<file path="src/rtl/sevenseg_if.sv">
// Board-side bundle for the seven-segment scan driver: nibble/blanking inputs
// in, segment bus, digit enables and nibble sum out.
interface sevenseg_if #(
  parameter int NUM_DIGITS = 2
);
  localparam int SUM_W = 4 + $clog2(NUM_DIGITS);

  logic [4*NUM_DIGITS-1:0] digits_i;
  logic                    blank_lz_i;
  logic [6:0]              seg_o;
  logic [NUM_DIGITS-1:0]   enable_o;
  logic [SUM_W-1:0]        sum_o;

  modport master (
    output digits_i, blank_lz_i,
    input  seg_o, enable_o, sum_o
  );

  modport slave (
    input  digits_i, blank_lz_i,
    output seg_o, enable_o, sum_o
  );
endinterface

</file>
<file path="src/rtl/sevenseg_scan_mux.sv">
// Time-multiplexed seven-segment driver: scans synchronized hex nibbles onto an
// active-low segment bus with dead-time blanking and optional leading-zero blanking.
module sevenseg_scan_mux #(
  parameter int NUM_DIGITS   = 2,
  parameter int DIV_COUNT    = 100000,
  parameter int BLANK_CYCLES = 1000
) (
  input  logic       clk_i,
  input  logic       reset_ni,
  sevenseg_if.slave  bus
);
  localparam int SUM_W = 4 + $clog2(NUM_DIGITS);
  localparam int IDX_W = (NUM_DIGITS > 1) ? $clog2(NUM_DIGITS) : 1;
  localparam int CNT_W = $clog2(DIV_COUNT);
  localparam int DW    = 4 * NUM_DIGITS;

  localparam logic [CNT_W-1:0] CNT_LAST = CNT_W'(DIV_COUNT - 1);
  localparam logic [IDX_W-1:0] IDX_LAST = IDX_W'(NUM_DIGITS - 1);

  localparam logic [0:0] ST_BLANK = 1'b0;
  localparam logic [0:0] ST_DRIVE = 1'b1;

  logic [DW:0]             sync1_q, sync2_q;
  logic [DW-1:0]           ds_s;
  logic                    lz_s;
  logic [CNT_W-1:0]        cnt_q, cnt_d;
  logic [IDX_W-1:0]        idx_q, idx_d;
  logic [SUM_W-1:0]        sum_q, sum_d;
  logic [6:0]              seg_q, seg_d;
  logic [NUM_DIGITS-1:0]   en_q, en_d;
  logic [3:0]              cur_nib_s;
  logic                    upper_nz_s;
  logic                    suppress_s;
  logic                    in_blank_s;
  logic [0:0]              slot_state_s;

  function automatic logic [6:0] hex7(input logic [3:0] nib);
    logic [6:0] code;
    case (nib)
      4'h0:    code = 7'b1000000;
      4'h1:    code = 7'b1111001;
      4'h2:    code = 7'b0100100;
      4'h3:    code = 7'b0110000;
      4'h4:    code = 7'b0011001;
      4'h5:    code = 7'b0010010;
      4'h6:    code = 7'b0000010;
      4'h7:    code = 7'b1111000;
      4'h8:    code = 7'b0000000;
      4'h9:    code = 7'b0010000;
      4'hA:    code = 7'b0001000;
      4'hB:    code = 7'b0000011;
      4'hC:    code = 7'b1000110;
      4'hD:    code = 7'b0100001;
      4'hE:    code = 7'b0000110;
      4'hF:    code = 7'b0001110;
      default: code = 7'h7F;
    endcase
    return code;
  endfunction

  assign ds_s = sync2_q[DW-1:0];
  assign lz_s = sync2_q[DW];

  // Slot counter and digit index advance
  always_comb begin
    cnt_d = cnt_q + CNT_W'(1);
    idx_d = idx_q;
    if (cnt_q == CNT_LAST) begin
      cnt_d = '0;
      idx_d = (idx_q == IDX_LAST) ? '0 : idx_q + IDX_W'(1);
    end else begin
      idx_d = idx_q;
    end
  end

  // Nibble sum, current nibble select and "anything nonzero at or above idx"
  always_comb begin
    sum_d      = '0;
    cur_nib_s  = 4'h0;
    upper_nz_s = 1'b0;
    for (int i = 0; i < NUM_DIGITS; i++) begin
      sum_d      = sum_d + SUM_W'(ds_s[4*i +: 4]);
      cur_nib_s  = (IDX_W'(i) == idx_q) ? ds_s[4*i +: 4] : cur_nib_s;
      upper_nz_s = upper_nz_s | ((IDX_W'(i) >= idx_q) && (ds_s[4*i +: 4] != 4'h0));
    end
  end

  // With zero dead-time the comparison would be constant-false, so drop it
  if (BLANK_CYCLES > 0) begin : g_blank
    assign in_blank_s = (cnt_q < CNT_W'(BLANK_CYCLES));
  end else begin : g_noblank
    assign in_blank_s = 1'b0;
  end

  assign suppress_s   = lz_s && (idx_q != '0) && !upper_nz_s;
  assign slot_state_s = (in_blank_s || suppress_s) ? ST_BLANK : ST_DRIVE;

  // Segment/enable next values for the current slot state
  always_comb begin
    case (slot_state_s)
      ST_DRIVE: begin
        seg_d = hex7(cur_nib_s);
        en_d  = ~(NUM_DIGITS'(1) << idx_q);
      end
      default: begin
        seg_d = 7'h7F;
        en_d  = '1;
      end
    endcase
  end

  // All state: synchronizer, scan counters and registered outputs
  always_ff @(posedge clk_i) begin
    if (!reset_ni) begin
      sync1_q <= '0;
      sync2_q <= '0;
      cnt_q   <= '0;
      idx_q   <= '0;
      sum_q   <= '0;
      seg_q   <= 7'h7F;
      en_q    <= '1;
    end else begin
      sync1_q <= {bus.blank_lz_i, bus.digits_i};
      sync2_q <= sync1_q;
      cnt_q   <= cnt_d;
      idx_q   <= idx_d;
      sum_q   <= sum_d;
      seg_q   <= seg_d;
      en_q    <= en_d;
    end
  end

  assign bus.seg_o    = seg_q;
  assign bus.enable_o = en_q;
  assign bus.sum_o    = sum_q;
endmodule

</file>
<file path="src/flat_wrapper.sv">
// flat-port wrapper written by rule: the top's interface ports become plain ports
module sevenseg_scan_mux_flat 
#(
  parameter int NUM_DIGITS   = 2,
  parameter int DIV_COUNT    = 100000,
  parameter int BLANK_CYCLES = 1000
)
  (clk_i, reset_ni, bus_digits_i, bus_blank_lz_i, bus_seg_o, bus_enable_o, bus_sum_o);
  sevenseg_if #(.NUM_DIGITS(NUM_DIGITS)) bus_i ();
  input  logic clk_i;
  input  logic reset_ni;
  input wire logic [$bits(bus_i.digits_i)-1:0] bus_digits_i;
  input wire logic [$bits(bus_i.blank_lz_i)-1:0] bus_blank_lz_i;
  output wire logic [$bits(bus_i.seg_o)-1:0] bus_seg_o;
  output wire logic [$bits(bus_i.enable_o)-1:0] bus_enable_o;
  output wire logic [$bits(bus_i.sum_o)-1:0] bus_sum_o;
  assign bus_i.digits_i = bus_digits_i;
  assign bus_i.blank_lz_i = bus_blank_lz_i;
  assign bus_seg_o = bus_i.seg_o;
  assign bus_enable_o = bus_i.enable_o;
  assign bus_sum_o = bus_i.sum_o;
  sevenseg_scan_mux #(.NUM_DIGITS(NUM_DIGITS), .DIV_COUNT(DIV_COUNT), .BLANK_CYCLES(BLANK_CYCLES)) u_core (.clk_i(clk_i), .reset_ni(reset_ni), .bus(bus_i));
endmodule
</file>
<file path="config.mk">
export PLATFORM = asap7
export DESIGN_NAME = sevenseg_scan_mux_flat
export DESIGN_NICKNAME = d
export VERILOG_FILES = /design/src/rtl/sevenseg_if.sv /design/src/rtl/sevenseg_scan_mux.sv /design/src/flat_wrapper.sv
export SDC_FILE = /design/constraint.sdc
export NUM_CORES = 1
export LEC_CHECK = 0
export BUFFER_PORTS_ARGS = -buffer_cell BUFx3_ASAP7_75t_R
export CORE_UTILIZATION = 40
export CORNER = WC
export DETAILED_ROUTE_END_ITERATION = 16
export PLACE_DENSITY_LB_ADDON = 0.05
export SLEW_MARGIN = 20
export SYNTH_ARGS = -nofsm -noshare
export SYNTH_HDL_FRONTEND = slang
export SYNTH_SLANG_ARGS = --single-unit
</file>
<file path="constraint.sdc">
# times in ps, capacitances in fF
create_clock -name clk_i -period 370 [get_ports clk_i]
set_clock_uncertainty 15 [all_clocks]
set_input_delay 18.5 -clock clk_i [delete_from_list [all_inputs] [get_ports clk_i]]
set_output_delay 18.5 -clock clk_i [all_outputs]
set_load 2 [all_outputs]
</file>
# After elaboration in Yosys (flattened, before gate mapping)
# Memory sizes are Yosys's and may differ from the RTL's. A register that Yosys moved wholly into a read port is not among the register bits.
# Index checks and enable logic that the tools add are counted.
# word_totals
wordCells,28
in_bits,11
n_memories,1
reg_bits,43
mem_bits_ro,112
out_inout_bits,14
# op_classes
order_cmp,2
n_mux,2
add_sub_neg,3
n_eq_ne,1
n_reduce_logical,9
n_bitwise,3
n_shift,1
# memory_table
name,words,word_bits,read_ports,rd_clocked_by_memory_dff,wr,line,source
(no name shown),16,7,1,1,0,sevenseg_scan_mux.sv:39,case (nib)
# ops
op,count
17-bit by 1-bit adder with 17-bit output (second input constant),1
17-bit == test (second input constant),1
17-bit by 10-bit < comparator with 1-bit output (second input constant),1
4-bit nonzero test,2
4-bit by 4-bit adder with 5-bit output,1
4-bit 2-to-1 mux,1
2-bit OR reduction,2
1-bit logical AND,3
2-bit inverter,1
1-bit by 1-bit << shifter with 2-bit output (first input constant),1
1-bit adder (second input constant),1
1-bit >= comparator (first input constant),1
1-bit logical NOT,1
1-bit logical OR,1
1-bit 2-to-1 mux,1
1-bit inverter,1
1-bit OR,1

# Depth between registers and ports, before layout
# Gate-level depths: netlist of run 1.
# logic_depth
ltp_word,7
depth_mapped,6
mapped_depth_nobuf,6

# Worst setup path before layout of run 1
# Ideal clock, no wire load.
# synth_timing
path_kind,register to register
start,reg u_core.cnt_q[0]
end,reg u_core.cnt_q[15]
path_buffers,2
synth_period_minus_slack_ps,427.2
path_slack_ps,-57.2
setup_time_ps,7.9
arrival_ps,404.2
required_ps,347.1
path_stages_with_launch,7
cell_sequence,DFFHQNx1 OR5x1 BUFx6f OR4x1 AND2x4 OA211x2 BUFx6f
# synth_between
elab_chain_len,2
elab_cells_between_ends,3
classes_between,add/sub: 1; eq/ne: 1; reduce/logical: 1
# synth_lines
item,line,source
"start, declared",sevenseg_scan_mux.sv:26,"logic [CNT_W-1:0] cnt_q, cnt_d;"
"start signal, assigned",sevenseg_scan_mux.sv:125,cnt_q <= cnt_d;
branches (longest 2 deep; another with 17-bit by 1-bit adder with 17-bit output),-,
# Parallel ways; which one is timed is not known.
# A chain may end at the register's enable or synchronous reset.

# Final worst setup path of run 1
# layout_timing
start,reg u_core.cnt_q[2]
end,reg u_core.cnt_q[9]
# The elaborated chain is that of the path after synthesis.

==> flow_summary.json, run 1 <==
{
  "htreeDepth": 2,
  "syn-instance-count": 210,
  "totalPowerFinal_mw": 0.228,
  "drcViolationCount": 0,
  "ff_latch_area_um2": 14.6,
  "rows": 31,
  "peakVddDrop_mv": 1.72,
  "clk_pin_slew_ps": 70,
  "rrSetupSlack_ps": -42,
  "grt_first_pass_wirelength_um": 826,
  "min_path_type": "primary input to register",
  "critPathLaunchType": "register",
  "pwr-share-comb": 0.105,
  "path_max_fanout": 5,
  "p_per_area_nw_per_um2": 5700,
  "die_x_um": 10.6,
  "cts.sinks": 50,
  "worst_ep_arrival_time_ps": 468,
  "outcome": "finished, violations left",
  "start_util": 0.413,
  "coreArea_um2": 71.4,
  "p_int_mw": 0.178,
  "vias_per_cell": 5.63,
  "leakagePower_nw": 544,
  "ios": 25,
  "nFillCells": 370,
  "cts_buffers": 5,
  "first_pass_iters": 2,
  "dpl.hpwl_um": 357,
  "period_share": 1.11,
  "p_switching_mw": 0.0496,
  "multi_input_area_um2": 13.4,
  "ys_types": 27,
  "antenna_left": 0,
  "cts_tree": "done",
  "fin_ws_ps": -42.1,
  "ys_seq_area_frac": 0.494,
  "cp-end-kind": "register",
  "detailroute.via_count": 2122,
  "synth_area_um2": 29.5,
  "wl_per_cell_um": 1.26,
  "area_growth_pct": 35.3,
  "drt-m2-wl_um": 202,
  "die_h_um": 10.6,
  "relSlewSlack": 0.690,
  "final-hold-violation-count": 0,
  "pwr-share-clk": 0.324,
  "setup_viol_count_final": 23,
  "portBuffers": 24,
  "maxCapViolCount": 0,
  "cp.required_ps": 426,
  "first_global_vias": 1998,
  "wl_m3_um": 233,
  "postSynthAreaPerCell_um2": 0.141,
  "yosysWarnings": 1,
  "slew_violations": 0,
  "nets": 327,
  "drive_gt1_frac": 0.502,
  "wirelength_um": 476,
  "insertion_delay_ps": 85,
  "max_freq_mhz": 2430,
  "m4WireLength_um": 29,
  "ys_ff_latch": 50,
  "rsz0062_at_grt": "yes",
  "period_needed_ps": 412,
  "die_area_um2": 112,
  "worst_hold_slack_ps": 8.73,
  "grt_overflow": 0,
  "failed_checks": "negative setup slack",
  "grt_max_degree": 16,
  "gp_congestion": 0.556,
  "synth_nets": 223,
  "drt_iter0_markers": 42,
  "grt_usage": 0.0559,
  "path_class": "register to register",
  "worstMarginPinSlew_ps": 99.3,
  "seq_power_share": 0.571,
  "diodes": 0,
  "clock-root-buffer": "BUFx2",
  "p_sw_frac": 0.218,
  "clk_path_buf_depth": 2
}
## power groups by stage
stage / Clock, mW / Sequential (mW) / Combinational [mW]
final: 0.0737 / 0.130 / 0.0238
after global routing: 0.0787 / 0.130 / 0.0251
after CTS: 0.0758 / 0.130 / 0.0237
after detailed placement: 0 / 0.135 / 0.0197
after global placement: 0 / 0.135 / 0.0194
after floorplan: 0 / 0.136 / 0.0127
## state kept, by name, summed over array words and instances (netlist names)
signal and cells:
u_core.cnt_q 17, u_core.bus.enable_o 2, u_core.bus.seg_o 7, u_core.sync1_q 9, u_core.idx_q 1, u_core.bus.sum_o 5
u_core.sync2_q 9
## path summary, 6_finish.rpt
path,startpoint,end,depth (start not counted)
max reg2reg,u_core.cnt_q[2],u_core.cnt_q[9],6
min reg2reg,u_core.sync1_q[3],u_core.sync2_q[3],1
min,reset_ni,u_core.sync1_q[3],4
max,u_core.cnt_q[2],u_core.cnt_q[9],6
## metrics by stage
| stage | util | cells | setup TNS, ps | setup slack (ps) | area (µm²) |
|---|---|---|---|---|---|
| 6_report | 0.559 | 377 | -488 | -42.1 | 39.9 |
| 5_1_grt | 0.559 | 377 | -739 | -52.2 | 39.9 |
| 4_1_cts | 0.555 | 373 | -465 | -41.2 | 39.6 |
| 3_5_place_dp | 0.505 | 331 | -434 | -29.5 | 36.1 |
| 3_3_place_gp | 0.505 | 331 | -373 | -22.4 | 36.1 |
| 2_1_floorplan | - | 210 | -639 | -49.9 | 29.5 |
## cell families (layout without fill, tap and decap cells)
group,count (synthesis),after routing,synth area share
compound gates,27,27,0.100
xor+xnor,8,8,0.0435
fa+ha+maj,5,5,0.0272
buf+inv,28,133,0.0533
flops,50,50,0.494
simple gates,92,92,0.282
## critical path, cell delays in order (launching register included)
cell	delay, ps
DFFHQNx1	95
OR5x1	98
BUFx3	41
OR4x1	55
OR2x2	42
NAND2x1	16
AND3x1	36
## routing by layer
| metal | vias up | global-route usage | part of all wire |
|---|---|---|---|
| M6 | 0 | 0 | 0 |
| M7 | - | 0 | 0 |
| M3 | 84 | 0.113 | 0.49 |
| M4 | 13 | 0.0200 | 0.061 |
| M1 | 904 | - | - |
| M2 | 1121 | 0.124 | 0.42 |
| M5 | 0 | 0.0136 | 0.021 |
## Yosys cell counts
cell / n / share of area
AND2x2: 22 / 0.065
AND2x4: 1 / 0.0049
AND3x1: 19 / 0.056
AND4x1: 2 / 0.0069
AND5x1: 2 / 0.0079
AO21x1: 10 / 0.030
AO221x1: 4 / 0.020
AOI21x1: 4 / 0.016
BUFx2: 3 / 0.0074
BUFx3: 1 / 0.0030
BUFx6f: 2 / 0.0099
DFFHQNx1: 50 / 0.49
FAx1: 2 / 0.014
INVx1: 21 / 0.031
INVx2: 1 / 0.0020
MAJx2: 3 / 0.013
NAND2x1: 9 / 0.027
NOR2x1: 13 / 0.039
OA211x2: 4 / 0.016
OA21x2: 1 / 0.0035
OAI21x1: 4 / 0.016
OR2x2: 5 / 0.015
OR3x1: 12 / 0.036
OR4x1: 5 / 0.017
OR5x1: 2 / 0.0079
XNOR2x2: 5 / 0.027
XOR2x2: 3 / 0.016
## cell usage in the layout, fill, tap and decap left out, drive strengths merged
cell type and instances:
OA21 1, NOR2 13, MAJ 3, FA 2, BUF 110, OAI21 4
OR2 5, AOI21 4, NAND2 9, XOR2 3, AND5 2, OR4 5
OA211 4, AO221 4, AND4 2, INV 23, OR3 12, OR5 2
AND2 23, AND3 19, XNOR2 5, DFFHQN 50, AO21 10
## layout make-up
class | instances | area share
clock buffers | 7 | 0.0219
clock inverters | 1 | 0.00183
inverters | 22 | 0.0252
multi-input cells | 132 | 0.335
flip-flops and latches | 50 | 0.365
well taps | 62 | 0.0453
repair buffers | 103 | 0.206
## repair_timing
| item | 4_1_cts | 5_1_grt |
|---|---|---|
| setup buffers | 5 | 5 |
| pin swaps | 9 | 9 |
| resized for setup | 7 | 4 |
| endpoints found under the hold margin | 19 | 0 |
| hold buffers | 29 | 0 |
| endpoints found under the setup margin | 22 | 26 |
Note: power is estimated with default switching activity, not from simulation.
==> inputs of run 2 (changes only) <==
--- a/config.mk
+++ b/config.mk
@@ -6,6 +6,7 @@
 export NUM_CORES = 1
 export LEC_CHECK = 0
 export BUFFER_PORTS_ARGS = -buffer_cell BUFx3_ASAP7_75t_R
+export CORE_ASPECT_RATIO = 0.6
 export CORE_UTILIZATION = 40
 export CORNER = WC
 export DETAILED_ROUTE_END_ITERATION = 16
==> flow_summary.json, run 2 (synthesis gave the netlist of run 1 again) <==
{
  "fin_util": 0.560,
  "final_cell_mix": "BUFx2 (74), DFFHQNx1 (50), BUFx3 (31)",
  "start_util": 0.414,
  "crit_slowest_cell": "OR5x1",
  "outcome": "finished, violations left",
  "maxCapViolCount": 0,
  "grt_max_degree": 17,
  "critPathLaunchType": "register",
  "cts_buffers": 5,
  "clk_path_buf_depth": 2,
  "drcViolationCount": 0,
  "cts.sinks": 50,
  "die_h_um": 8.66,
  "reg2regPathDepth": 5,
  "first_global_vias": 2009,
  "cts_tree": "done",
  "period_needed_ps": 409,
  "crit_top_cell": "OR3x1",
  "path_class": "register to register",
  "detailroute.via_count": 2076,
  "cp.required_ps": 418,
  "cp.depth": 5,
  "largest_registers": "u_core.cnt_q x17, u_core.sync1_q x9, u_core.sync2_q x9",
  "first_pass_iters": 3,
  "totalPowerFinal_mw": 0.236,
  "worstPathCellList": "OR5x1, OR3x1, OR3x1, NAND2x1, AND3x1",
  "grt_first_pass_wirelength_um": 846,
  "drt_iter0_markers": 19,
  "wirelength_um": 502,
  "critical_path.top_delay_family": "simple AND/OR/NAND/NOR gates",
  "failed_checks": "negative setup slack",
  "die_area_um2": 113,
  "coreArea_um2": 71.4,
  "nets": 331,
  "clock-root-buffer": "BUFx4",
  "die_x_um": 13.1,
  "dpl_cell_area_um2": 35.8,
  "insertion_delay_ps": 83,
  "leakagePower_nw": 551,
  "largest_register_ffs": 17,
  "gp_congestion": 0.564,
  "grt_overflow": 0,
  "htreeDepth": 2,
  "rsz0062_at_grt": "yes",
  "worst_ep_arrival_time_ps": 457,
  "fin_area_um2": 39.9,
  "p_per_area_nw_per_um2": 5920,
  "clk_pin_slew_ps": 42,
  "relSlewSlack": 0.684,
  "peakVddDrop_mv": 3.18,
  "diodes": 0,
  "top_register": "u_core.cnt_q",
  "dpl.hpwl_um": 381,
  "path_max_fanout": 6,
  "final-hold-violation-count": 0,
  "area_growth_pct": 35.3,
  "slew_violations": 0,
  "period_share": 1.11,
  "worstMarginPinSlew_ps": 101,
  "layout.cells.most_common": "BUFx2",
  "max_freq_mhz": 2440,
  "portBuffers": 24,
  "min_path_type": "primary input to register",
  "setup_viol_count_final": 22,
  "hold_depth": 5,
  "wl_per_cell_um": 1.37,
  "antenna_left": 0,
  "vias_per_cell": 5.66,
  "critPathMaxStageDelay_ps": 105,
  "worst-path-buf-inv": 0,
  "cp-end-kind": "register",
  "drive_gt1_frac": 0.511,
  "fin_ws_ps": -39.1,
  "rows": 24,
  "worst_hold_slack_ps": 20.7,
  "grt_usage": 0.0578,
  "ios": 25
}
[run 2: layout make-up]
class / count / area (µm²)
clock buffers: 7 / 1.02
clock inverters: 1 / 0.0729
fillers: 393 / 31.4
inverters: 22 / 1.02
multi-input cells: 132 / 13.4
flip-flops and latches: 50 / 14.6
well taps: 48 / 1.40
repair buffers: 107 / 8.47
[run 2: per-layer routing]
layer	routed length [µm]	track usage
M5	12	0.0187
M3	214	0.100
M7	0	0
M6	0	0
M2	231	0.144
M4	43	0.0216
[run 2: through the flow]
stage	instances	TNS (ps)	worst slack, ps
after floorplan	210	-639	-49.9
after global placement	320	-302	-22.2
after detailed placement	320	-348	-30.3
after CTS	362	-337	-37.2
after global routing	367	-547	-47.3
final	367	-399	-39.1
[run 2: repair_timing]
item                                    4_1_cts  5_1_grt
gates resized for setup                       8        1
hold buffers                                 30        0
endpoints found under the setup margin       22       22
pin swaps                                     8        6
setup buffers                                 4        5
hold endpoints to repair                     19        0
[run 2: final timing paths]
kind | from | to | slack (ps)
worst max register to register | u_core.cnt_q[3] | u_core.cnt_q[13] | -39
worst min-delay path | bus_digits_i[3] | u_core.sync1_q[3] | 21
worst min register to register | u_core.sync1_q[7] | u_core.sync2_q[7] | 57
worst max-delay path | u_core.cnt_q[3] | u_core.cnt_q[13] | -39
[run 2: worst register-to-register path, delay by kind of cell (launching register included)]
family	cells	stage delay [ps]
simple gates	5	287
flops	1	87
[run 2: where the power goes]
part / switching, mW / leakage (nW) / total [mW] / internal, mW
combinational: 0.00943 / 392 / 0.0246 / 0.0148
clock: 0.0386 / 20.2 / 0.0819 / 0.0433
sequential: 0.00177 / 140 / 0.130 / 0.128
